Note: the PDK is modified. The flow below ran on ASAP7 with modified .lib files, in which the cells' delays, pin capacitances and power were randomly rescaled. The results are therefore not those of the original ASAP7. The other PDK files (.lef, .gds, wire RC) are unchanged.

**config.mk**
```make
export PLATFORM = asap7
export DESIGN_NAME = div_unit
export DESIGN_NICKNAME = d
export VERILOG_FILES = /design/src/rtl/div_unit.sv
export SDC_FILE = /design/constraint.sdc
export NUM_CORES = 1
export LEC_CHECK = 0
export ABC_AREA = 1
export BUFFER_PORTS_ARGS = -buffer_cell BUFx3_ASAP7_75t_R
export CAP_MARGIN = 0
export CORE_UTILIZATION = 45
export CORNER = TC
export DETAILED_ROUTE_END_ITERATION = 6
export GPL_ROUTABILITY_DRIVEN = 0
export MAX_ROUTING_LAYER = M5
export PLACE_DENSITY = 0.72
export SKIP_LAST_GASP = 1
export SLEW_MARGIN = 20
export SYNTH_ARGS = -nofsm -noshare
export SYNTH_HDL_FRONTEND = slang
export SYNTH_SLANG_ARGS = --single-unit
export TC_NLDM_LIB_FILES = /design/modified/asap7sc7p5t_AO_RVT_TT_nldm_211120.lib /design/modified/asap7sc7p5t_INVBUF_RVT_TT_nldm_220122.lib /design/modified/asap7sc7p5t_OA_RVT_TT_nldm_211120.lib /design/modified/asap7sc7p5t_SIMPLE_RVT_TT_nldm_211120.lib /design/modified/asap7sc7p5t_SEQ_RVT_TT_nldm_220123.lib
export TNS_END_PERCENT = 50
```
**constraint.sdc**
```tcl
# times in ps, capacitances in fF
create_clock -name clk -period 849 [get_ports clk]
set_input_delay 169.8 -clock clk [delete_from_list [all_inputs] [get_ports clk]]
set_output_delay 169.8 -clock clk [all_outputs]
set_load 5 [all_outputs]
```
**src/rtl/div_unit.sv**
```systemverilog
`default_nettype none
// +--------------------------------------------------------------------------+
// | div_unit                                                                 |
// | Iterative restoring radix-2 divider for DIV/DIVU/REM/REMU.               |
// | Revision: 1.0                                                            |
// +--------------------------------------------------------------------------+
module div_unit #(
   parameter int WIDTH = 32
) (
   input  logic             clk,
   input  logic             rst_n,
   input  logic             start,
   input  logic             flush,
   input  logic [WIDTH-1:0] operand_a,
   input  logic [WIDTH-1:0] operand_b,
   input  logic             sel_div,
   input  logic             sel_divu,
   input  logic             sel_rem,
   input  logic             sel_remu,
   output logic             busy,
   output logic             done,
   output logic [WIDTH-1:0] result
);

   localparam int CNT_W = $clog2(WIDTH) + 1;

   typedef enum logic [1:0] {
      S_IDLE = 2'd0,
      S_CALC = 2'd1,
      S_DONE = 2'd2
   } state_t;

   state_t           r_state;
   state_t           w_state_next;
   logic [CNT_W-1:0] r_cnt;
   logic [WIDTH-1:0] r_rem;
   logic [WIDTH-1:0] r_quo;
   logic [WIDTH-1:0] r_div;
   logic             r_neg_q;
   logic             r_neg_r;
   logic             r_want_rem;
   logic [WIDTH-1:0] r_result;

   logic             w_any_sel;
   logic             w_signed;
   logic             w_want_rem;
   logic             w_accept;
   logic             w_b_zero;
   logic             w_ovf;
   logic             w_special;
   logic [WIDTH-1:0] w_special_res;
   logic [WIDTH-1:0] w_a_mag;
   logic [WIDTH-1:0] w_b_mag;
   logic [WIDTH:0]   w_shift;
   logic [WIDTH:0]   w_diff;
   logic [WIDTH-1:0] w_quo_next;
   logic [WIDTH-1:0] w_rem_next;
   logic [WIDTH-1:0] w_final;

   assign w_any_sel  = sel_div | sel_divu | sel_rem | sel_remu;
   assign w_signed   = sel_div | sel_rem;
   assign w_want_rem = sel_rem | sel_remu;
   // flush wins over a same-cycle start; starts during CALC are dropped
   assign w_accept   = start && w_any_sel && !flush && (r_state != S_CALC);

   assign w_b_zero  = (operand_b == '0);
   assign w_ovf     = w_signed && (operand_a == {1'b1, {(WIDTH-1){1'b0}}}) && (operand_b == '1);
   assign w_special = w_b_zero | w_ovf;
   assign w_special_res = w_want_rem ? (w_b_zero ? operand_a : '0)
                                     : (w_b_zero ? '1 : operand_a);

   assign w_a_mag = (w_signed && operand_a[WIDTH-1]) ? -operand_a : operand_a;
   assign w_b_mag = (w_signed && operand_b[WIDTH-1]) ? -operand_b : operand_b;

   // One restoring step: shift in the next dividend bit, keep the difference if non-negative
   assign w_shift    = {r_rem, r_quo[WIDTH-1]};
   assign w_diff     = w_shift - {1'b0, r_div};
   assign w_quo_next = {r_quo[WIDTH-2:0], ~w_diff[WIDTH]};
   assign w_rem_next = w_diff[WIDTH] ? w_shift[WIDTH-1:0] : w_diff[WIDTH-1:0];
   assign w_final    = r_want_rem ? (r_neg_r ? -w_rem_next : w_rem_next)
                                  : (r_neg_q ? -w_quo_next : w_quo_next);

   always_ff @(posedge clk or negedge rst_n) begin
      if (!rst_n) begin
         r_state <= S_IDLE;
      end else begin
         r_state <= w_state_next;
      end
   end

   always_comb begin
      w_state_next = r_state;
      busy         = 1'b0;
      done         = 1'b0;
      case (r_state)
         S_IDLE, S_DONE: begin
            done = (r_state == S_DONE);
            if (w_accept) begin
               w_state_next = w_special ? S_DONE : S_CALC;
            end else begin
               w_state_next = S_IDLE;
            end
         end
         S_CALC: begin
            busy = 1'b1;
            if (flush) begin
               w_state_next = S_IDLE;
            end else if (r_cnt == '0) begin
               w_state_next = S_DONE;
            end
         end
         default: w_state_next = S_IDLE;
      endcase
   end

   always_ff @(posedge clk or negedge rst_n) begin
      if (!rst_n) begin
         r_cnt      <= '0;
         r_rem      <= '0;
         r_quo      <= '0;
         r_div      <= '0;
         r_neg_q    <= 1'b0;
         r_neg_r    <= 1'b0;
         r_want_rem <= 1'b0;
         r_result   <= '0;
      end else if (w_accept) begin
         r_cnt      <= CNT_W'(WIDTH - 1);
         r_rem      <= '0;
         r_quo      <= w_a_mag;
         r_div      <= w_b_mag;
         r_neg_q    <= w_signed && (operand_a[WIDTH-1] ^ operand_b[WIDTH-1]);
         r_neg_r    <= w_signed && operand_a[WIDTH-1];
         r_want_rem <= w_want_rem;
         if (w_special) begin
            r_result <= w_special_res;
         end
      end else if ((r_state == S_CALC) && !flush) begin
         r_rem <= w_rem_next;
         r_quo <= w_quo_next;
         if (r_cnt == '0) begin
            r_result <= w_final;
         end else begin
            r_cnt <= r_cnt - 1'b1;
         end
      end
   end

   assign result = r_result;

   a_onehot_sel: assert property (@(posedge clk) disable iff (!rst_n)
      start |-> $onehot0({sel_div, sel_divu, sel_rem, sel_remu}));

endmodule
`default_nettype wire

```
**asap7_excerpts/config.mk**
```make
# Excerpt of asap7/config.mk
# The design's config.mk overrides what is set with ?=.
export DONT_USE_CELLS          = *x1p*_ASAP7* *xp*_ASAP7*
export DONT_USE_CELLS          += SDF* ICG*
export IO_PLACER_H             ?= M4
export IO_PLACER_V             ?= M5
export PLACE_DENSITY ?= 0.60
export MIN_ROUTING_LAYER       ?= M2
export MIN_CLK_ROUTING_LAYER   ?= M4
export MAX_ROUTING_LAYER       ?= M7
```
**asap7_excerpts/tech.lef**
```lef
# Excerpt of asap7/lef/asap7_tech_1x_201209.lef
LAYER M1
  TYPE ROUTING ;
  DIRECTION VERTICAL ;
  PITCH 0.036 ;
  WIDTH 0.018 ;
END M1
LAYER M2
  TYPE ROUTING ;
  DIRECTION HORIZONTAL ;
  WIDTH 0.018 ;
  PITCH 0.045 0.036 ;
END M2
LAYER M3
  TYPE ROUTING ;
  DIRECTION VERTICAL ;
  PITCH 0.036 ;
  WIDTH 0.018 ;
END M3
LAYER M4
  TYPE ROUTING ;
  DIRECTION HORIZONTAL ;
  PITCH 0.048 ;
  WIDTH 0.024 ;
END M4
LAYER M5
  TYPE ROUTING ;
  DIRECTION VERTICAL ;
  PITCH 0.048 ;
  WIDTH 0.024 ;
END M5
LAYER M6
  TYPE ROUTING ;
  DIRECTION HORIZONTAL ;
  PITCH 0.064 ;
  WIDTH 0.032 ;
END M6
LAYER M7
  TYPE ROUTING ;
  DIRECTION VERTICAL ;
  PITCH 0.064 ;
  WIDTH 0.032 ;
  TYPE ROUTING ;
  DIRECTION VERTICAL ;
END M7
# Excerpt of asap7/lef/asap7sc7p5t_28_R_1x_220121a.lef
SITE asap7sc7p5t
  CLASS CORE ;
  SIZE 0.054 BY 0.270 ;
END asap7sc7p5t
```
**asap7_excerpts/setRC.tcl**
```tcl
# Excerpt of asap7/setRC.tcl
# kohm/um and fF/um, for estimates until the routed wires are extracted.
set_layer_rc -layer M2 -resistance 4.62311E-02 -capacitance 1.84542E-01
set_layer_rc -layer M3 -resistance 3.63251E-02 -capacitance 1.53955E-01
set_layer_rc -layer M4 -resistance 2.03083E-02 -capacitance 1.89434E-01
set_layer_rc -layer M5 -resistance 1.93005E-02 -capacitance 1.71593E-01
set_layer_rc -layer M6 -resistance 1.18619E-02 -capacitance 1.76146E-01
set_layer_rc -layer M7 -resistance 1.25311E-02 -capacitance 1.47030E-01
set_wire_rc -signal -resistance 3.23151E-02 -capacitance 1.73323E-01
set_wire_rc -clock -resistance 5.13971E-02 -capacitance 1.44549E-01
```
**asap7_excerpts/modified/cells.lib**
```liberty
/* modified .lib (not the original values) */
/* Excerpt of the modified library that the flow read. Cells: for some kinds of gate, the type with
   the most total area after synthesis of run 1. It also covers part of the worst setup path after
   synthesis of run 1. Some of that path's arcs have their delay table, with only the index points
   near the path's slews and loads. Where several tables fit an arc's edges, the slowest sets its
   delay; tables that set no delay on this path are left out. The other tables are samples, cut to
   their first index points. Units and nominal conditions, the same in each file, are given once.
   Everything else is left out. */
/* /design/modified/asap7sc7p5t_AO_RVT_TT_nldm_211120.lib (modified) */
library (asap7sc7p5t_AO_RVT_TT_nldm_211120) {
  delay_model : table_lookup;
  capacitive_load_unit (1,ff);
  leakage_power_unit : "1pW";
  time_unit : "1ps";
  voltage_unit : "1V";
  input_threshold_pct_fall : 50;
  input_threshold_pct_rise : 50;
  nom_voltage : 0.7;
  output_threshold_pct_fall : 50;
  output_threshold_pct_rise : 50;
  slew_lower_threshold_pct_fall : 10;
  slew_lower_threshold_pct_rise : 10;
  slew_upper_threshold_pct_fall : 90;
  slew_upper_threshold_pct_rise : 90;
  lu_table_template (delay_template_7x7_x1) {
    variable_1 : input_net_transition;
    variable_2 : total_output_net_capacitance;
  }
  cell (AO21x1_ASAP7_75t_R) {
    area : 0.08748;
    leakage_power () {
      value : 165.013;
    }
    pin (Y) {
      direction : output;
      function : "(A1 * A2) + (B)";
      max_capacitance : 46.08;
    }
    pin (A1) {
      direction : input;
      capacitance : 0.511543;
      rise_capacitance : 0.511543;
      fall_capacitance : 0.503681;
    }
    pin (A2) {
      direction : input;
      capacitance : 0.524418;
      rise_capacitance : 0.524418;
      fall_capacitance : 0.524041;
    }
    pin (B) {
      direction : input;
      capacitance : 0.525078;
      rise_capacitance : 0.519349;
      fall_capacitance : 0.525078;
    }
  }
  cell (AOI21x1_ASAP7_75t_R) {
    area : 0.11664;
    pin (Y) {
      direction : output;
      function : "(!A1 * !B) + (!A2 * !B)";
      max_capacitance : 23.04;
      timing () {
        related_pin : "B";
        timing_sense : negative_unate;
        timing_type : combinational;
        when : "(A1 * !A2)";
        cell_fall (delay_template_7x7_x1) {
          index_1 ("40, 80");
          index_2 ("1.44, 2.88");
          values ( \
            "25.8407, 33.8121", \
            "34.409, 45.4253" \
          );
        }
      }
    }
    pin (A1) {
      direction : input;
      capacitance : 1.02352;
      rise_capacitance : 1.01092;
      fall_capacitance : 1.02352;
    }
    pin (A2) {
      direction : input;
      capacitance : 0.886226;
      rise_capacitance : 0.886226;
      fall_capacitance : 0.885468;
    }
    pin (B) {
      direction : input;
      capacitance : 1.04362;
      rise_capacitance : 1.04362;
      fall_capacitance : 1.04181;
    }
  }
}
/* /design/modified/asap7sc7p5t_INVBUF_RVT_TT_nldm_220122.lib (modified) */
library (asap7sc7p5t_INVBUF_RVT_TT_nldm_211120) {
  lu_table_template (delay_template_7x7_x1) {
    variable_1 : input_net_transition;
    variable_2 : total_output_net_capacitance;
  }
  cell (BUFx2_ASAP7_75t_R) {
    area : 0.0729;
    leakage_power () {
      value : 305.594;
    }
    pin (Y) {
      direction : output;
      function : "A";
      max_capacitance : 92.16;
    }
    pin (A) {
      direction : input;
      capacitance : 0.705248;
      rise_capacitance : 0.705248;
      fall_capacitance : 0.705184;
    }
  }
  cell (BUFx3_ASAP7_75t_R) {
    area : 0.08748;
    pin (Y) {
      direction : output;
      function : "A";
      max_capacitance : 92.16;
      timing () {
        related_pin : "A";
        timing_sense : positive_unate;
        timing_type : combinational;
        cell_rise (delay_template_7x7_x1) {
          index_1 ("20, 40, 80");
          index_2 ("5.76, 11.52, 23.04");
          values ( \
            "35.5885, 45.8848, 66.1694", \
            "42.6749, 53.101, 73.3639", \
            "52.2167, 62.6508, 82.9514" \
          );
        }
      }
    }
    pin (A) {
      direction : input;
      capacitance : 0.831059;
      rise_capacitance : 0.831059;
      fall_capacitance : 0.831027;
    }
  }
  cell (INVx1_ASAP7_75t_R) {
    area : 0.04374;
    leakage_power () {
      value : 69.576;
    }
    pin (Y) {
      direction : output;
      function : "!A";
      max_capacitance : 46.08;
      timing () {
        related_pin : "A";
        timing_sense : negative_unate;
        timing_type : combinational;
        cell_rise (delay_template_7x7_x1) {
          index_1 ("5, 10");
          index_2 ("1.44, 2.88");
          values ( \
            "10.3333, 16.3543", \
            "12.1967, 18.1785" \
          );
        }
      }
    }
    pin (A) {
      direction : input;
      capacitance : 0.576533;
      rise_capacitance : 0.576533;
      fall_capacitance : 0.576272;
    }
  }
}
/* /design/modified/asap7sc7p5t_OA_RVT_TT_nldm_211120.lib (modified) */
library (asap7sc7p5t_OA_RVT_TT_nldm_211120) {
  lu_table_template (delay_template_7x7_x1) {
    variable_1 : input_net_transition;
    variable_2 : total_output_net_capacitance;
  }
  power_lut_template (power_template_7x7_x1) {
    variable_1 : input_transition_time;
    variable_2 : total_output_net_capacitance;
  }
  cell (OAI21x1_ASAP7_75t_R) {
    area : 0.11664;
    leakage_power () {
      value : 217.132;
    }
    pin (Y) {
      direction : output;
      function : "(!A1 * !A2) + (!B)";
      max_capacitance : 46.08;
      timing () {
        related_pin : "B";
        timing_sense : negative_unate;
        timing_type : combinational;
        when : "(!A1 * A2)";
        cell_fall (delay_template_7x7_x1) {
          index_1 ("40, 80");
          index_2 ("0.72, 1.44");
          values ( \
            "18.0557, 21.9712", \
            "23.3383, 28.6344" \
          );
        }
      }
      internal_power () {
        related_pin : "B";
        when : "(!A1 * A2)";
        rise_power (power_template_7x7_x1) {
          index_1 ("5, 10, 20");
          index_2 ("0.72, 1.44, 2.88");
          values ( \
            "0.346816, 0.350541, 0.356527", \
            "0.336714, 0.343461, 0.345913", \
            "0.332324, 0.334296, 0.342073" \
          );
        }
      }
    }
    pin (A1) {
      direction : input;
      capacitance : 1.09015;
      rise_capacitance : 1.09015;
      fall_capacitance : 1.07511;
    }
    pin (A2) {
      direction : input;
      capacitance : 0.933447;
      rise_capacitance : 0.933447;
      fall_capacitance : 0.933374;
    }
    pin (B) {
      direction : input;
      capacitance : 1.22568;
      rise_capacitance : 1.22358;
      fall_capacitance : 1.22568;
    }
  }
}
/* /design/modified/asap7sc7p5t_SIMPLE_RVT_TT_nldm_211120.lib (modified) */
library (asap7sc7p5t_SIMPLE_RVT_TT_nldm_211120) {
  lu_table_template (delay_template_7x7_x1) {
    variable_1 : input_net_transition;
    variable_2 : total_output_net_capacitance;
  }
  power_lut_template (power_template_7x7_x1) {
    variable_1 : input_transition_time;
    variable_2 : total_output_net_capacitance;
  }
  cell (AND3x1_ASAP7_75t_R) {
    area : 0.08748;
    leakage_power () {
      value : 213.611;
    }
    pin (Y) {
      direction : output;
      function : "(A * B * C)";
      max_capacitance : 46.08;
    }
    pin (A) {
      direction : input;
      capacitance : 0.748989;
      rise_capacitance : 0.74816;
      fall_capacitance : 0.748989;
    }
    pin (B) {
      direction : input;
      capacitance : 0.702329;
      rise_capacitance : 0.702329;
      fall_capacitance : 0.687198;
    }
    pin (C) {
      direction : input;
      capacitance : 0.701408;
      rise_capacitance : 0.701408;
      fall_capacitance : 0.684882;
    }
  }
  cell (AND3x2_ASAP7_75t_R) {
    area : 0.10206;
    pin (Y) {
      direction : output;
      function : "(A * B * C)";
      max_capacitance : 92.16;
      timing () {
        related_pin : "A";
        timing_sense : positive_unate;
        timing_type : combinational;
        cell_rise (delay_template_7x7_x1) {
          index_1 ("40, 80");
          index_2 ("2.88, 5.76");
          values ( \
            "58.6075, 68.6527", \
            "70.83, 81.0565" \
          );
        }
      }
    }
    pin (A) {
      direction : input;
      capacitance : 0.749882;
      rise_capacitance : 0.748241;
      fall_capacitance : 0.749882;
    }
    pin (B) {
      direction : input;
      capacitance : 0.699522;
      rise_capacitance : 0.699522;
      fall_capacitance : 0.684999;
    }
    pin (C) {
      direction : input;
      capacitance : 0.741825;
      rise_capacitance : 0.741825;
      fall_capacitance : 0.72627;
    }
  }
  cell (MAJx2_ASAP7_75t_R) {
    area : 0.13122;
    leakage_power () {
      value : 495.535;
    }
    pin (Y) {
      direction : output;
      function : "(A * B) + (A * C) + (B * C)";
      max_capacitance : 92.16;
      timing () {
        related_pin : "A";
        timing_sense : positive_unate;
        timing_type : combinational;
        cell_rise (delay_template_7x7_x1) {
          index_1 ("5, 10");
          index_2 ("1.44, 2.88, 5.76");
          values ( \
            "22.6788, 26.703, 33.5359", \
            "24.2225, 28.2388, 35.0714" \
          );
        }
      }
    }
    pin (A) {
      direction : input;
      capacitance : 0.65738;
      rise_capacitance : 0.656979;
      fall_capacitance : 0.65738;
    }
    pin (B) {
      direction : input;
      capacitance : 1.24048;
      rise_capacitance : 1.23065;
      fall_capacitance : 1.24048;
    }
    pin (C) {
      direction : input;
      capacitance : 1.05491;
      rise_capacitance : 1.05491;
      fall_capacitance : 1.054;
    }
  }
  cell (NAND2x1_ASAP7_75t_R) {
    area : 0.08748;
    leakage_power () {
      value : 170.61;
    }
    pin (Y) {
      direction : output;
      function : "(!A) + (!B)";
      max_capacitance : 46.08;
      timing () {
        related_pin : "A";
        timing_sense : negative_unate;
        timing_type : combinational;
        cell_fall (delay_template_7x7_x1) {
          index_1 ("20, 40");
          index_2 ("1.44, 2.88, 5.76");
          values ( \
            "22.9966, 30.7785, 45.2636", \
            "28.5409, 37.6374, 53.6854" \
          );
        }
      }
    }
    pin (A) {
      direction : input;
      capacitance : 1.02979;
      rise_capacitance : 1.02979;
      fall_capacitance : 0.99213;
    }
    pin (B) {
      direction : input;
      capacitance : 1.02994;
      rise_capacitance : 1.0284;
      fall_capacitance : 1.02994;
    }
  }
  cell (NOR2x1_ASAP7_75t_R) {
    area : 0.08748;
    leakage_power () {
      value : 175.614;
    }
    pin (Y) {
      direction : output;
      function : "(!A * !B)";
      max_capacitance : 46.08;
      timing () {
        related_pin : "B";
        timing_sense : negative_unate;
        timing_type : combinational;
        cell_rise (delay_template_7x7_x1) {
          index_1 ("20, 40, 80");
          index_2 ("1.44, 2.88, 5.76");
          values ( \
            "18.5155, 25.2989, 38.4891", \
            "23.8843, 32.5969, 46.1533", \
            "30.8389, 42.4719, 60.6865" \
          );
        }
      }
      internal_power () {
        related_pin : "B";
        rise_power (power_template_7x7_x1) {
          index_1 ("5, 10");
          index_2 ("0.72, 1.44");
          values ( \
            "0.303348, 0.309293", \
            "0.293731, 0.302878" \
          );
        }
      }
    }
    pin (A) {
      direction : input;
      capacitance : 0.871183;
      rise_capacitance : 0.838456;
      fall_capacitance : 0.871183;
    }
    pin (B) {
      direction : input;
      capacitance : 0.884947;
      rise_capacitance : 0.884947;
      fall_capacitance : 0.882798;
    }
  }
  cell (OR3x1_ASAP7_75t_R) {
    area : 0.08748;
    leakage_power () {
      value : 279.566;
    }
    pin (Y) {
      direction : output;
      function : "(A) + (B) + (C)";
      max_capacitance : 46.08;
    }
    pin (A) {
      direction : input;
      capacitance : 0.774877;
      rise_capacitance : 0.774877;
      fall_capacitance : 0.77213;
    }
    pin (B) {
      direction : input;
      capacitance : 0.724511;
      rise_capacitance : 0.709683;
      fall_capacitance : 0.724511;
    }
    pin (C) {
      direction : input;
      capacitance : 0.724886;
      rise_capacitance : 0.708675;
      fall_capacitance : 0.724886;
    }
  }
  cell (OR4x1_ASAP7_75t_R) {
    area : 0.10206;
    pin (Y) {
      direction : output;
      function : "(A) + (B) + (C) + (D)";
      max_capacitance : 46.08;
      timing () {
        related_pin : "A";
        timing_sense : positive_unate;
        timing_type : combinational;
        cell_fall (delay_template_7x7_x1) {
          index_1 ("10, 20");
          index_2 ("1.44, 2.88, 5.76, 11.52");
          values ( \
            "36.9802, 43.6569, 54.8012, 74.7169", \
            "39.3428, 45.9931, 57.1495, 77.0926" \
          );
        }
      }
    }
    pin (A) {
      direction : input;
      capacitance : 0.780989;
      rise_capacitance : 0.780989;
      fall_capacitance : 0.776172;
    }
    pin (B) {
      direction : input;
      capacitance : 0.72293;
      rise_capacitance : 0.708807;
      fall_capacitance : 0.72293;
    }
    pin (C) {
      direction : input;
      capacitance : 0.717588;
      rise_capacitance : 0.703508;
      fall_capacitance : 0.717588;
    }
    pin (D) {
      direction : input;
      capacitance : 0.743074;
      rise_capacitance : 0.726778;
      fall_capacitance : 0.743074;
    }
  }
  cell (TIEHIx1_ASAP7_75t_R) {
    area : 0.04374;
    leakage_power () {
      value : 1.89396;
    }
    pin (H) {
      direction : output;
      function : "1";
    }
  }
  cell (XOR2x2_ASAP7_75t_R) {
    area : 0.16038;
    leakage_power () {
      value : 375.693;
    }
    pin (Y) {
      direction : output;
      function : "(A * !B) + (!A * B)";
      max_capacitance : 92.16;
      timing () {
        related_pin : "A";
        timing_sense : positive_unate;
        timing_type : combinational;
        when : "!B";
        cell_rise (delay_template_7x7_x1) {
          index_1 ("5, 10");
          index_2 ("1.44, 2.88");
          values ( \
            "23.9652, 28.0296", \
            "25.2202, 29.2818" \
          );
        }
      }
    }
    pin (A) {
      direction : input;
      capacitance : 1.14184;
      rise_capacitance : 1.04054;
      fall_capacitance : 1.14184;
    }
    pin (B) {
      direction : input;
      capacitance : 1.20532;
      rise_capacitance : 1.20532;
      fall_capacitance : 1.19578;
    }
  }
}
/* /design/modified/asap7sc7p5t_SEQ_RVT_TT_nldm_220123.lib (modified) */
library (asap7sc7p5t_SEQ_RVT_TT_nldm_220123) {
  lu_table_template (delay_template_7x7) {
    variable_1 : input_net_transition;
    variable_2 : total_output_net_capacitance;
  }
  power_lut_template (passive_power_template_7x1) {
    variable_1 : input_transition_time;
  }
  cell (DFFASRHQNx1_ASAP7_75t_R) {
    area : 0.37908;
    leakage_power () {
      value : 579.996;
    }
    pin (QN) {
      direction : output;
      function : "IQN";
      max_capacitance : 46.08;
      timing () {
        related_pin : "CLK";
        timing_sense : non_unate;
        timing_type : rising_edge;
        cell_rise (delay_template_7x7) {
          index_1 ("5, 10");
          index_2 ("0.72, 1.44");
          values ( \
            "67.6975, 74.5438", \
            "69.9741, 76.8182" \
          );
        }
      }
    }
    pin (CLK) {
      direction : input;
      capacitance : 0.425867;
      rise_capacitance : 0.425867;
      fall_capacitance : 0.424208;
      internal_power () {
        when : "(!D * !RESETN * !SETN * !QN)";
        rise_power (passive_power_template_7x1) {
          index_1 ("5, 10");
          values ( \
            "0.293715, 0.290519" \
          );
        }
      }
    }
    pin (D) {
      direction : input;
      capacitance : 0.516745;
      rise_capacitance : 0.516745;
      fall_capacitance : 0.514055;
    }
    pin (RESETN) {
      direction : input;
      capacitance : 0.680607;
      rise_capacitance : 0.680607;
      fall_capacitance : 0.678338;
    }
    pin (SETN) {
      direction : input;
      capacitance : 0.993094;
      rise_capacitance : 0.991061;
      fall_capacitance : 0.993094;
    }
    ff (IQN,IQNN) {
      clear : "!SETN";
      clocked_on : "CLK";
      next_state : "!D";
      preset : "!RESETN";
    }
  }
}
```
The following results are with the modified .lib, not the original.
### The excerpt's cells in the synthesized netlist of run 1

Instances and area
* DFFASRHQNx1: count 139, total area 52.692 µm²
* OAI21x1: count 242, total area 28.227 µm²
* NOR2x1: count 264, total area 23.095 µm²
* INVx1: count 408, total area 17.846 µm²
* XOR2x2: count 110, total area 17.642 µm²
* AO21x1: count 128, total area 11.197 µm²
* AOI21x1: count 63, total area 7.348 µm²
* BUFx2: count 83, total area 6.051 µm²
* AND3x1: count 51, total area 4.461 µm²
* MAJx2: count 33, total area 4.330 µm²
* NAND2x1: count 49, total area 4.287 µm²
* OR3x1: count 32, total area 2.799 µm²
* BUFx3: count 12, total area 1.050 µm²
* OR4x1: count 8, total area 0.816 µm²
* AND3x2: count 1, total area 0.102 µm²
* TIEHIx1: count 1, total area 0.044 µm²
* types not in the excerpt (21): count 325, total area 41.597 µm²
* total: count 1949, total area 223.584 µm²

### Slew, load and delay along the worst setup path after synthesis of run 1

No wires, ideal clock.

* path kind: input -> register
* input arrival: 169.8 ps

Arc by arc
* INVx1: timing arc A->Y, transitions fall->rise, input slew 0.0 ps, fanout 3, load 2.66 fF, cell delay 13.6 ps
* NAND2x1: timing arc A->Y, transitions rise->fall, input slew 26.5 ps, fanout 3, load 2.25 fF, cell delay 29.4 ps
* OR3x1: timing arc A->Y, transitions fall->fall, input slew 34.1 ps, fanout 3, load 2.02 fF, cell delay 40.0 ps
* OR3x1: timing arc A->Y, transitions fall->fall, input slew 21.2 ps, fanout 3, load 2.14 fF, cell delay 36.8 ps
* NOR2x1: timing arc B->Y, transitions fall->rise, input slew 21.6 ps, fanout 3, load 2.14 fF, cell delay 22.3 ps
* AND3x1: timing arc A->Y, transitions rise->rise, input slew 29.6 ps, fanout 5, load 3.47 fF, cell delay 58.8 ps
* INVx1: timing arc A->Y, transitions rise->fall, input slew 51.6 ps, fanout 1, load 0.78 fF, cell delay 15.6 ps
* OR4x1: timing arc A->Y, transitions fall->fall, input slew 17.4 ps, fanout 4, load 3.34 fF, cell delay 47.2 ps
* NOR2x1: timing arc B->Y, transitions fall->rise, input slew 32.0 ps, fanout 5, load 3.47 fF, cell delay 32.4 ps
* AND3x2: timing arc A->Y, transitions rise->rise, input slew 44.4 ps, fanout 6, load 4.47 fF, cell delay 65.5 ps
* AOI21x1: timing arc B->Y, transitions rise->fall, input slew 40.2 ps, fanout 3, load 2.21 fF, cell delay 30.1 ps
* OAI21x1: timing arc A2->Y, transitions fall->rise, input slew 38.8 ps, fanout 1, load 0.83 fF, cell delay 20.5 ps
* BUFx3: timing arc A->Y, transitions rise->rise, input slew 24.3 ps, fanout 10, load 8.17 fF, cell delay 41.4 ps
* BUFx3: timing arc A->Y, transitions rise->rise, input slew 37.1 ps, fanout 10, load 12.24 fF, cell delay 53.3 ps
* OAI21x1: timing arc B->Y, transitions rise->fall, input slew 52.7 ps, fanout 1, load 1.08 fF, cell delay 21.9 ps
* OAI21x1: timing arc A1->Y, transitions fall->rise, input slew 24.3 ps, fanout 1, load 0.52 fF, cell delay 17.0 ps

* arrival time: 715.7 ps
* required time: 812.1 ps
* slack: 96.5 ps

The following results are with the modified .lib, not the original.
==> metrics.txt, run 1 <==
# TYPE chip_impl_metric gauge
chip_impl_metric{name="power.ir.vdd_worst",unit="V"} 0.00465
chip_impl_metric{name="layout_worst_path_cycle_share",unit="%"} 95.3
chip_impl_metric{name="postRouteAntennaNets",unit=""} 0
chip_impl_metric{name="postRouteWirelength",unit="um"} 5550
chip_impl_metric{name="detail_route.vias_per_cell",unit=""} 7.51
chip_impl_metric{name="hold_viol",unit=""} 0
chip_impl_metric{name="portBuffers",unit=""} 105
chip_impl_metric{name="power.leakage",unit="nW"} 351
chip_impl_metric{name="flip_flop_and_latch_count_after_synthesis",unit=""} 139
chip_impl_metric{name="numCtsBuffers",unit=""} 17
chip_impl_metric{name="critical_path_peak_fanout",unit=""} 18
chip_impl_metric{name="max_freq",unit="GHz"} 1.24
chip_impl_metric{name="seqCellArea",unit="sq um"} 52.7
chip_impl_metric{name="synth_area",unit="sq um"} 224
chip_impl_info{name="worstHoldPathType",value="in -> async"} 1
chip_impl_metric{name="layout-drive-gt1-share",unit="%"} 21.9
chip_impl_metric{name="die-width",unit="um"} 24.3
chip_impl_metric{name="pin_count",unit=""} 106
chip_impl_metric{name="yosysSeqAreaShare",unit="%"} 23.6
chip_impl_metric{name="h_tree_lvls",unit=""} 4
chip_impl_info{name="leading_cell_type_in_the_layout_fill_and_taps_excluded",value="INVx1_ASAP7_75t_R"} 1
chip_impl_metric{name="drt_iter0_markers",unit=""} 456
chip_impl_metric{name="power-per-cell-area",unit="nW/um^2"} 10400
chip_impl_metric{name="finalSetupTns",unit="ps"} 0
chip_impl_metric{name="max_slew_margin",unit="%"} 22.8
chip_impl_metric{name="cp.arrival",unit="ps"} 903
chip_impl_metric{name="tightest_slew",unit="ps"} 247
chip_impl_info{name="cts_root_buf",value="BUFx8_ASAP7_75t_R"} 1
chip_impl_metric{name="floorplan.die_area",unit="sq um"} 590
chip_impl_metric{name="synth-warning-count",unit=""} 1
chip_impl_metric{name="core_area",unit="sq um"} 493
chip_impl_metric{name="worst_clock_skew",unit="ps"} 9.06
chip_impl_metric{name="floorplan_die_height",unit="um"} 24.3
chip_impl_metric{name="grt_overflow_total",unit=""} 0
chip_impl_metric{name="wl_m3",unit="um"} 2820
chip_impl_metric{name="m4_length",unit="um"} 584
chip_impl_metric{name="number_of_global_route_vias_before_repair",unit=""} 15487
chip_impl_metric{name="clock_tree_buffer_depth",unit=""} 2
chip_impl_metric{name="grt_pass1_wl",unit="um"} 8470
chip_impl_info{name="unrepaired_setup_endpoints_after_global_routing",value="false"} 1
chip_impl_metric{name="synth_area_per_cell",unit="sq um"} 0.115
chip_impl_metric{name="grt_util_all_layers",unit="%"} 14.8
chip_impl_metric{name="timing.final.max_slew_violations",unit=""} 0
chip_impl_metric{name="final_core_utilization",unit="%"} 50.1
chip_impl_metric{name="cts_resized",unit=""} 0
chip_impl_metric{name="instance_count_of_the_mapped_netlist",unit=""} 1949
chip_impl_info{name="cts_tree",value="built"} 1
chip_impl_metric{name="yosys.cell_types.count",unit=""} 37
chip_impl_metric{name="antenna_cells_inserted",unit=""} 0
chip_impl_metric{name="number_of_sinks_driven_by_the_clock_tree",unit=""} 139
chip_impl_info{name="critical_path.startpoint_type",value="register"} 1
chip_impl_metric{name="areaGrowthSynthToFinish",unit="%"} 10.4
chip_impl_metric{name="asyncSetResetFlopFracSynth",unit="%"} 100
chip_impl_info{name="end_kind",value="register"} 1
chip_impl_metric{name="nets",unit=""} 2214
chip_impl_metric{name="multi_input_comb_area",unit="sq um"} 145
chip_impl_metric{name="rrSetupSlack",unit="ps"} 40
chip_impl_metric{name="wl_per_cell",unit="um"} 2.39
chip_impl_info{name="top_layer",value="M5"} 1
chip_impl_metric{name="clock_insertion_delay_at_the_later_pin_of_the_skew_report",unit="ps"} 125
chip_impl_metric{name="start_util",unit="%"} 45.4
chip_impl_info{name="top_ff_cell_synth",value="DFFASRHQNx1_ASAP7_75t_R"} 1
chip_impl_metric{name="remaining_drc_errors",unit=""} 0
chip_impl_metric{name="std_cell_rows",unit=""} 82
chip_impl_metric{name="num_vias",unit=""} 17408
chip_impl_metric{name="drv_cap",unit=""} 0
chip_impl_info{name="result_of_the_run",value="completed"} 1
chip_impl_metric{name="worst-endpoint-required",unit="ps"} 943
chip_impl_metric{name="final.fill_count",unit=""} 2542
chip_impl_info{name="layout.cells.most_common_list",value="INVx1_ASAP7_75t_R (407), NOR2x1_ASAP7_75t_R (264), OAI21x1_ASAP7_75t_R (242)"} 1
chip_impl_metric{name="maximum_number_of_pins_on_one_net_before_global_route_repair",unit=""} 83
chip_impl_metric{name="m2_length",unit="um"} 2030
chip_impl_metric{name="hpwl",unit="um"} 4430
chip_impl_metric{name="path_clk_slew",unit="ps"} 18
chip_impl_metric{name="setup_violations",unit=""} 0
chip_impl_info{name="crit_type",value="reg -> reg"} 1
chip_impl_metric{name="period_minus_slack",unit="ps"} 809
chip_impl_metric{name="drt_first_pass_iters",unit=""} 4
## synth_stat cells (2+ instances only)
library cell | count | area [sq um]
OA211x2_ASAP7_75t_R | 4 | 0.467
OAI21x1_ASAP7_75t_R | 242 | 28.2
BUFx6f_ASAP7_75t_R | 2 | 0.292
BUFx2_ASAP7_75t_R | 83 | 6.05
BUFx3_ASAP7_75t_R | 12 | 1.05
AOI21x1_ASAP7_75t_R | 63 | 7.35
MAJx2_ASAP7_75t_R | 33 | 4.33
OR4x1_ASAP7_75t_R | 8 | 0.816
AND4x1_ASAP7_75t_R | 19 | 1.94
OR2x2_ASAP7_75t_R | 9 | 0.787
AND2x2_ASAP7_75t_R | 26 | 2.27
NOR3x1_ASAP7_75t_R | 35 | 5.61
NAND2x2_ASAP7_75t_R | 8 | 1.17
AO32x1_ASAP7_75t_R | 51 | 5.95
AND3x1_ASAP7_75t_R | 51 | 4.46
INVx2_ASAP7_75t_R | 8 | 0.467
INVx1_ASAP7_75t_R | 408 | 17.8
AOI22x1_ASAP7_75t_R | 4 | 0.583
AND5x1_ASAP7_75t_R | 4 | 0.467
OR3x1_ASAP7_75t_R | 32 | 2.80
OAI22x1_ASAP7_75t_R | 37 | 5.39
OA21x2_ASAP7_75t_R | 35 | 3.57
DFFASRHQNx1_ASAP7_75t_R | 139 | 52.7
AO22x1_ASAP7_75t_R | 2 | 0.262
NAND2x1_ASAP7_75t_R | 49 | 4.29
XNOR2x2_ASAP7_75t_R | 30 | 4.81
XOR2x2_ASAP7_75t_R | 110 | 17.6
NOR2x2_ASAP7_75t_R | 40 | 5.83
NOR2x1_ASAP7_75t_R | 264 | 23.1
AO221x1_ASAP7_75t_R | 6 | 0.875
AO21x1_ASAP7_75t_R | 128 | 11.2
BUFx4f_ASAP7_75t_R | 2 | 0.233
## worst max-delay path, cell delays in order (launching register included)
cell and delay [ps]:
DFFASRHQNx1_ASAP7_75t_R 95, INVx1_ASAP7_75t_R 28, NOR2x1_ASAP7_75t_R 28, FAx1_ASAP7_75t_R 32, INVx1_ASAP7_75t_R 24, NOR2x1_ASAP7_75t_R 20, OAI21x1_ASAP7_75t_R 27, NOR2x1_ASAP7_75t_R 22
OAI21x1_ASAP7_75t_R 13, INVx1_ASAP7_75t_R 21, NOR2x1_ASAP7_75t_R 24, OAI21x1_ASAP7_75t_R 33, NOR2x2_ASAP7_75t_R 24, NOR2x2_ASAP7_75t_R 21, BUFx3_ASAP7_75t_R 57, NOR2x1_ASAP7_75t_R 41
NOR2x2_ASAP7_75t_R 32, NOR2x2_ASAP7_75t_R 20, AOI21x1_ASAP7_75t_R 39, INVx2_ASAP7_75t_R 17, OAI21x1_ASAP7_75t_R 26, NOR3x1_ASAP7_75t_R 48, INVx2_ASAP7_75t_R 15, NOR2x1_ASAP7_75t_R 15
OAI21x1_ASAP7_75t_R 18, INVx1_ASAP7_75t_R 15, OAI21x1_ASAP7_75t_R 15
## repair_timing
item / 4_1_cts / 5_1_grt
hold buffers: 0 / 0
setup endpoints to repair: 0 / 2
endpoints found under the hold margin: 0 / 0
setup buffers: 0 / 1
## sequential cells by signal (all words and copies together), names as in the netlist
| name | flops |
|---|---|
| r_div | 32 |
| r_neg_r | 1 |
| r_cnt | 6 |
| r_state | 2 |
| r_want_rem | 1 |
| r_quo | 32 |
| r_rem | 32 |
| r_neg_q | 1 |
| result | 32 |
## layer usage
metal | global-route usage (%) | vias up
M2 | 26.7 | 9614
M1 | - | 6536
M6 | - | 0
M3 | 23.9 | 1155
M4 | 2.47 | 103
M5 | 2.15 | 0
M7 | - | -
## layout make-up
class / instances / share of cell area (%)
Sequential cell: 139 / 21.3
Clock buffer: 21 / 2.50
Clock inverter: 10 / 0.443
Tie cell: 139 / 2.46
Tap cell: 164 / 1.94
Timing Repair Buffer: 135 / 5.29
Multi-Input combinational cell: 1293 / 58.6
Inverter: 416 / 7.44
## through the flow
step / instances / area, sq um / worst slack (ps) / power [mW] / hold slack, ps
floorplan: 2087 / 230 / 96.5 / 2.06 / 72.3
global placement: 2281 / 238 / 18.9 / 2.25 / 76.5
detailed placement: 2281 / 238 / 8.69 / 2.27 / 74.5
CTS: 2312 / 246 / 34.3 / 2.54 / 68.3
global route: 2317 / 247 / 15.5 / 2.64 / 43.7
finish: 2317 / 247 / 39.9 / 2.56 / 48.1
## final timing paths
path	end	from	cells past startpoint
max in group asynchronous	r_quo[8]	rst_n	4
max	result[28]	r_quo[31]	26
min	r_div[19]	rst_n	1
max reg2reg	result[28]	r_quo[31]	26
min reg2reg	result[11]	result[11]	1
min in group clk	r_div[0]	operand_b[0]	2
## cell families after synthesis
family                   count (synthesis)  synth area share [%]
flip-flops                             139                  23.6
buffers and inverters                  516                  11.7
adder cells (fa/ha/maj)                 34                  2.03
other                                    1                0.0196
XOR/XNOR                               140                  10.0
AO/OA/AOI/OAI                          573                  28.6
AND/OR/NAND/NOR                        546                  24.0
## report_power, final
group / internal (mW) / switching, mW / total [mW]
Clock: 0.173 / 0.104 / 0.277
Combinational: 0.876 / 1.08 / 1.96
Sequential: 0.253 / 0.0689 / 0.322
No activity file was read; power rests on OpenSTA's default activity.
==> run 2, diff against run 1 <==
==> constraint.sdc (replaced) <==
# times in ps, capacitances in fF
create_clock -name clk -period 880 [get_ports clk]
set_input_delay 176 -clock clk [delete_from_list [all_inputs] [get_ports clk]]
set_output_delay 176 -clock clk [all_outputs]
set_load 5 [all_outputs]
The following results are with the modified .lib, not the original.
==> run 2 against run 1 <==
Effect of this change: sequential share of layout area grew 0.051 points; register-to-register slack gained 22 ps; critical path type unchanged; flip-flop and latch count is the same; count of clock-buffer cells in the layout grew 1; non-clock buffer count is the same; total power shrank 3.8%.
==> metrics.txt, run 2 (same netlist as run 1, synthesis figures left out) <==
# TYPE chip_impl_metric gauge
chip_impl_metric{name="hpwl",unit="um"} 4450
chip_impl_metric{name="worst_clock_skew",unit="ps"} 9.09
chip_impl_metric{name="floorplan_die_height",unit="um"} 24.3
chip_impl_metric{name="std_cell_rows",unit=""} 82
chip_impl_metric{name="cts_hold_repair.buffers",unit=""} 0
chip_impl_metric{name="hold_viol",unit=""} 0
chip_impl_metric{name="biggest_cell_delay_along_the_critical_path",unit="ps"} 92
chip_impl_metric{name="final_critical_path_setup_slack",unit="ps"} 62.1
chip_impl_info{name="unrepaired_setup_endpoints_after_global_routing",value="false"} 1
chip_impl_metric{name="placedInstanceArea",unit="sq um"} 238
chip_impl_info{name="cts_root_buf",value="BUFx8_ASAP7_75t_R"} 1
chip_impl_metric{name="remaining_drc_errors",unit=""} 0
chip_impl_info{name="leading_cell_type_in_the_layout_fill_and_taps_excluded",value="INVx1_ASAP7_75t_R"} 1
chip_impl_metric{name="m4_length",unit="um"} 603
chip_impl_metric{name="m2_length",unit="um"} 1980
chip_impl_metric{name="h_tree_lvls",unit=""} 4
chip_impl_metric{name="portBuffers",unit=""} 105
chip_impl_metric{name="postRouteAntennaNets",unit=""} 0
chip_impl_metric{name="period_minus_slack",unit="ps"} 818
chip_impl_metric{name="timing.final.max_slew_violations",unit=""} 0
chip_impl_metric{name="layout_worst_path_cycle_share",unit="%"} 92.9
chip_impl_metric{name="power.ir.vdd_worst",unit="V"} 0.00492
chip_impl_metric{name="post_cts.repair.setup_buffers",unit=""} 0
chip_impl_metric{name="number_of_sinks_driven_by_the_clock_tree",unit=""} 139
chip_impl_metric{name="cts_resized",unit=""} 0
chip_impl_metric{name="pin_count",unit=""} 106
chip_impl_metric{name="wl_per_cell",unit="um"} 2.38
chip_impl_metric{name="path_clk_slew",unit="ps"} 19
chip_impl_info{name="crit_path_cell_trace",value="INVx1 -> NOR2x1 -> FAx1 -> INVx1 -> NOR2x1 -> OAI21x1 -> NOR2x1 -> OAI21x1 -> INVx1 -> NOR2x1 -> OAI21x1 -> NOR2x2 -> BUFx3 -> NOR3x1 -> OAI22x1 -> OR2x2 -> NOR2x1 -> OAI21x1 -> NOR3x1 -> INVx2 -> NOR2x1 -> OAI21x1 -> INVx1 -> OAI21x1"} 1
chip_impl_metric{name="grt_pass1_wl",unit="um"} 8470
chip_impl_metric{name="numCtsBuffers",unit=""} 17
chip_impl_metric{name="critical_path_peak_fanout",unit=""} 16
chip_impl_metric{name="pre_cts_ws",unit="ps"} 30.1
chip_impl_metric{name="number_of_global_route_vias_before_repair",unit=""} 15483
chip_impl_info{name="crit_type",value="reg -> reg"} 1
chip_impl_metric{name="power-per-cell-area",unit="nW/um^2"} 9990
chip_impl_info{name="layout.cells.most_common_list",value="INVx1_ASAP7_75t_R (407), NOR2x1_ASAP7_75t_R (264), OAI21x1_ASAP7_75t_R (242)"} 1
chip_impl_metric{name="areaGrowthSynthToFinish",unit="%"} 10.2
chip_impl_metric{name="clock_tree_buffer_depth",unit=""} 2
chip_impl_metric{name="cp.arrival",unit="ps"} 911
chip_impl_metric{name="drt_first_pass_iters",unit=""} 4
chip_impl_metric{name="num_vias",unit=""} 17461
chip_impl_metric{name="crit_buf_inv",unit=""} 6
chip_impl_metric{name="nets",unit=""} 2214
chip_impl_metric{name="floorplan.die_area",unit="sq um"} 590
chip_impl_metric{name="drv_cap",unit=""} 0
chip_impl_metric{name="maximum_number_of_pins_on_one_net_before_global_route_repair",unit=""} 89
chip_impl_info{name="cts_tree",value="built"} 1
chip_impl_info{name="critical_path.top_delay_family",value="simple AND/OR/NAND/NOR gates"} 1
chip_impl_metric{name="clock_insertion_delay_at_the_later_pin_of_the_skew_report",unit="ps"} 123
chip_impl_metric{name="detail_route.vias_per_cell",unit=""} 7.53
chip_impl_metric{name="grt_util_all_layers",unit="%"} 14.8
chip_impl_metric{name="antenna_cells_inserted",unit=""} 0
chip_impl_info{name="end_kind",value="register"} 1
chip_impl_metric{name="max_slew_margin",unit="%"} 19.8
chip_impl_metric{name="drt_iter0_markers",unit=""} 343
chip_impl_metric{name="grt_overflow_total",unit=""} 0
chip_impl_info{name="worstHoldPathType",value="in -> async"} 1
chip_impl_metric{name="setup_violations",unit=""} 0
chip_impl_metric{name="start_util",unit="%"} 45.4
chip_impl_info{name="critical_path.startpoint_type",value="register"} 1
chip_impl_metric{name="worst-endpoint-required",unit="ps"} 974
chip_impl_metric{name="finish.instance_area",unit="sq um"} 246
chip_impl_metric{name="postRouteWirelength",unit="um"} 5520
chip_impl_info{name="result_of_the_run",value="completed"} 1
chip_impl_metric{name="finalSetupTns",unit="ps"} 0
chip_impl_info{name="crit_slowest_cell",value="DFFASRHQNx1_ASAP7_75t_R"} 1
chip_impl_metric{name="core_area",unit="sq um"} 493
chip_impl_metric{name="wl_m3",unit="um"} 2810
chip_impl_metric{name="tightest_slew",unit="ps"} 257
chip_impl_metric{name="power.leakage",unit="nW"} 348
chip_impl_metric{name="die-width",unit="um"} 24.3
chip_impl_metric{name="max_freq",unit="GHz"} 1.22
chip_impl_metric{name="layout-drive-gt1-share",unit="%"} 22.0
run 2: cell count changes in the layout (fill, tap and decap cells not counted), sizes merged:
cell,previous run,this run
BUF,156,157
run 2: area by class of cell:
type	instances	area (sq um)
Fill cell	2544	246
Multi-Input combinational cell	1293	145
Sequential cell	139	52.7
Inverter	416	18.4
Timing Repair Buffer	135	12.4
Clock buffer	22	6.30
Tie cell	139	6.08
Tap cell	164	4.78
Clock inverter	10	1.04
run 2: final timing paths:
kind | startpoint | endpoint | slack [ps] | cells after the start
hold / removal | rst_n | r_div[15] | 56 | 1
max in group asynchronous | rst_n | result[6] | 649 | 2
setup reg to reg | r_quo[31] | result[28] | 62 | 24
hold reg to reg | result[13] | result[13] | 75 | 1
setup / recovery | r_quo[31] | result[28] | 62 | 24
min in group clk | result[13] | result[13] | 75 | 1
run 2: routing by layer:
layer / GRT usage, % / up-vias / part of all wire, %
M3: 23.7 / 1206 / 51
M5: 2.36 / 0 / 2.3
M6: - / 0 / 0
M2: 26.8 / 9604 / 36
M7: - / - / 0
M1: - / 6537 / -
M4: 2.28 / 114 / 11
run 2: worst reg2reg max path: cells and delay by family, from the launching register on:
| family | cells | stage delay [ps] |
|---|---|---|
| AO/OA/AOI/OAI | 7 | 203 |
| adder cells (fa/ha/maj) | 1 | 28 |
| flip-flops | 1 | 92 |
| buffers and inverters | 6 | 165 |
| AND/OR/NAND/NOR | 10 | 302 |
run 2: report_power, final:
group	total, mW	leakage [nW]	internal, mW	switching [mW]
Clock	0.267	23.4	0.169	0.0984
Sequential	0.310	48.8	0.245	0.0657
Combinational	1.88	276	0.842	1.04
run 2: stage by stage:
stage          hold WS (ps)  std cells  utilization (%)  total power, mW
2_1_floorplan          72.3       2087                -             1.99
3_3_place_gp           76.3       2284             48.4             2.17
3_5_place_dp           76.0       2284             48.4             2.18
4_1_cts                60.0       2316             49.9             2.45
5_1_grt                52.1       2318             50.0             2.55
6_report               56.0       2318             50.0             2.46
==> run 3, diff against run 2 <==
--- a/config.mk
+++ b/config.mk
@@ -8,12 +8,14 @@
 export ABC_AREA = 1
 export BUFFER_PORTS_ARGS = -buffer_cell BUFx3_ASAP7_75t_R
 export CAP_MARGIN = 0
-export CORE_UTILIZATION = 45
+export CELL_PAD_IN_SITES_DETAIL_PLACEMENT = 0
+export CELL_PAD_IN_SITES_GLOBAL_PLACEMENT = 2
+export CORE_UTILIZATION = 40
 export CORNER = TC
 export DETAILED_ROUTE_END_ITERATION = 6
 export GPL_ROUTABILITY_DRIVEN = 0
 export MAX_ROUTING_LAYER = M5
-export PLACE_DENSITY = 0.72
+export PLACE_DENSITY = 0.91
 export SKIP_LAST_GASP = 1
 export SLEW_MARGIN = 20
 export SYNTH_ARGS = -nofsm -noshare
The following results are with the modified .lib, not the original.
==> run 3 against run 2 <==
Effect of this change: clock skew is 8.4 ps higher; non-clock buffer count stayed put; global-route usage is 1.3 points lower; highest routed layer unchanged.
==> metrics.txt, run 3 (same netlist as run 1, synthesis figures left out) <==
# TYPE chip_impl_metric gauge
chip_impl_info{name="result_of_the_run",value="completed"} 1
chip_impl_metric{name="antenna_cells_inserted",unit=""} 0
chip_impl_metric{name="postRouteWirelength",unit="um"} 5590
chip_impl_metric{name="std_cell_rows",unit=""} 87
chip_impl_metric{name="power.leakage",unit="nW"} 357
chip_impl_metric{name="cts_resized",unit=""} 0
chip_impl_metric{name="nets",unit=""} 2214
chip_impl_metric{name="number_of_global_route_vias_before_repair",unit=""} 15596
chip_impl_metric{name="h_tree_lvls",unit=""} 4
chip_impl_metric{name="worst_clock_skew",unit="ps"} 17.5
chip_impl_metric{name="numPlacedInstances",unit=""} 2292
chip_impl_info{name="crit_slowest_cell",value="DFFASRHQNx1_ASAP7_75t_R"} 1
chip_impl_metric{name="final_critical_path_setup_slack",unit="ps"} 55.5
chip_impl_info{name="worstHoldPathType",value="in -> async"} 1
chip_impl_metric{name="critical_path_peak_fanout",unit=""} 20
chip_impl_metric{name="grt_pass1_wl",unit="um"} 8480
chip_impl_metric{name="max_slew_margin",unit="%"} 27.4
chip_impl_metric{name="cp.arrival",unit="ps"} 918
chip_impl_metric{name="clock_insertion_delay_at_the_later_pin_of_the_skew_report",unit="ps"} 132
chip_impl_metric{name="postRouteAntennaNets",unit=""} 0
chip_impl_metric{name="pre_cts_ws",unit="ps"} 34.1
chip_impl_info{name="crit_type",value="reg -> reg"} 1
chip_impl_metric{name="finish.instance_area",unit="sq um"} 249
chip_impl_metric{name="drt_iter0_markers",unit=""} 327
chip_impl_metric{name="wl_per_cell",unit="um"} 2.40
chip_impl_metric{name="power.ir.vdd_worst",unit="V"} 0.00358
chip_impl_metric{name="portBuffers",unit=""} 105
chip_impl_metric{name="path_clk_slew",unit="ps"} 20
chip_impl_metric{name="cts_hold_repair.buffers",unit=""} 0
chip_impl_metric{name="grt_overflow_total",unit=""} 0
chip_impl_info{name="critical_path.startpoint_type",value="register"} 1
chip_impl_metric{name="core_area",unit="sq um"} 554
chip_impl_metric{name="areaGrowthSynthToFinish",unit="%"} 11.6
chip_impl_info{name="end_kind",value="register"} 1
chip_impl_metric{name="hold_viol",unit=""} 0
chip_impl_metric{name="finalNonFillerCells",unit=""} 2328
chip_impl_info{name="crit_path_cell_trace",value="INVx1 -> NOR2x1 -> FAx1 -> INVx1 -> NOR2x1 -> OAI21x1 -> NOR2x1 -> OAI21x1 -> INVx1 -> NOR2x1 -> OAI21x1 -> NOR2x2 -> NOR2x2 -> NOR2x1 -> OAI22x1 -> NOR2x1 -> OAI21x1 -> NOR3x1 -> AO21x1 -> OAI21x1 -> INVx1 -> OAI21x1"} 1
chip_impl_metric{name="worst-endpoint-required",unit="ps"} 973
chip_impl_metric{name="design_power_total",unit="mW"} 2.51
chip_impl_metric{name="post_cts.repair.setup_buffers",unit=""} 0
chip_impl_metric{name="remaining_drc_errors",unit=""} 0
chip_impl_metric{name="maximum_number_of_pins_on_one_net_before_global_route_repair",unit=""} 90
chip_impl_info{name="cts_root_buf",value="BUFx8_ASAP7_75t_R"} 1
chip_impl_metric{name="numCtsBuffers",unit=""} 17
chip_impl_metric{name="power-per-cell-area",unit="nW/um^2"} 10100
chip_impl_metric{name="pin_count",unit=""} 106
chip_impl_metric{name="final.fill_count",unit=""} 2931
chip_impl_info{name="cts_tree",value="built"} 1
chip_impl_metric{name="layout-drive-gt1-share",unit="%"} 22.0
chip_impl_metric{name="tightest_slew",unit="ps"} 232
chip_impl_metric{name="drv_cap",unit=""} 0
chip_impl_metric{name="placedInstanceArea",unit="sq um"} 239
chip_impl_metric{name="detail_route.vias_per_cell",unit=""} 7.35
chip_impl_info{name="layout.cells.most_common_list",value="INVx1_ASAP7_75t_R (406), NOR2x1_ASAP7_75t_R (264), OAI21x1_ASAP7_75t_R (242)"} 1
chip_impl_info{name="leading_cell_type_in_the_layout_fill_and_taps_excluded",value="INVx1_ASAP7_75t_R"} 1
chip_impl_metric{name="floorplan_die_height",unit="um"} 25.6
chip_impl_metric{name="num_vias",unit=""} 17114
chip_impl_metric{name="layout_worst_path_cycle_share",unit="%"} 93.7
chip_impl_metric{name="fin_hold_ws",unit="ps"} 46.7
chip_impl_metric{name="setup_violations",unit=""} 0
chip_impl_metric{name="grt_util_all_layers",unit="%"} 13.6
chip_impl_metric{name="hpwl",unit="um"} 4390
chip_impl_metric{name="final_core_utilization",unit="%"} 45.0
chip_impl_metric{name="max_freq",unit="GHz"} 1.21
chip_impl_metric{name="number_of_sinks_driven_by_the_clock_tree",unit=""} 139
chip_impl_metric{name="timing.final.max_slew_violations",unit=""} 0
chip_impl_metric{name="floorplan.die_area",unit="sq um"} 658
chip_impl_metric{name="drt_first_pass_iters",unit=""} 4
chip_impl_metric{name="die-width",unit="um"} 25.6
chip_impl_metric{name="clock_tree_buffer_depth",unit=""} 2
chip_impl_metric{name="finalSetupTns",unit="ps"} 0
chip_impl_metric{name="period_minus_slack",unit="ps"} 825
chip_impl_info{name="unrepaired_setup_endpoints_after_global_routing",value="false"} 1
chip_impl_metric{name="start_util",unit="%"} 40.3
chip_impl_metric{name="biggest_cell_delay_along_the_critical_path",unit="ps"} 95
run 3: path summary, 6_finish.rpt:
path / from / end / slack [ps] / cells past startpoint
hold / removal: rst_n / result[6] / 47 / 1
max in group asynchronous: rst_n / r_rem[11] / 588 / 3
setup reg to reg: r_quo[31] / result[14] / 55 / 22
setup / recovery: r_quo[31] / result[14] / 55 / 22
hold reg to reg: result[11] / result[11] / 77 / 1
min in group clk: result[11] / result[11] / 77 / 1
run 3: final cells by class:
cell class | count | area [sq um] | area share, %
inverters | 416 | 18.4 | 7.36
tie cells | 139 | 6.08 | 2.44
clock buffers | 25 | 7.67 | 3.07
flip-flops and latches | 139 | 52.7 | 21.1
repair buffers | 135 | 13.4 | 5.35
well taps | 174 | 5.07 | 2.03
multi-input cells | 1293 | 145 | 58.0
clock inverters | 7 | 1.59 | 0.637
run 3: power breakdown:
group / total, mW / leakage, nW / switching [mW] / internal [mW]
Clock: 0.313 / 28.5 / 0.107 / 0.206
Sequential: 0.310 / 48.8 / 0.0656 / 0.244
Combinational: 1.89 / 280 / 1.04 / 0.846
Total: 2.51 / 357 / 1.22 / 1.30
run 3: critical path: cells and delay by family, from the launching register on:
family,cells,cell delay [ps]
buffers and inverters,4,88
and+or+nand+nor,9,339
DFF,1,95
AOI/OAI and AO/OA,8,228
adders and majority gates,1,30
run 3: metal layers:
layer / GRT usage [%] / up-vias / wire [um]
M6: - / 0 / 0
M2: 24.0 / 9616 / 2180
M1: - / 6537 / -
M4: 2.61 / 85 / 439
M7: - / - / 0
M3: 22.1 / 876 / 2850
M5: 1.77 / 0 / 114
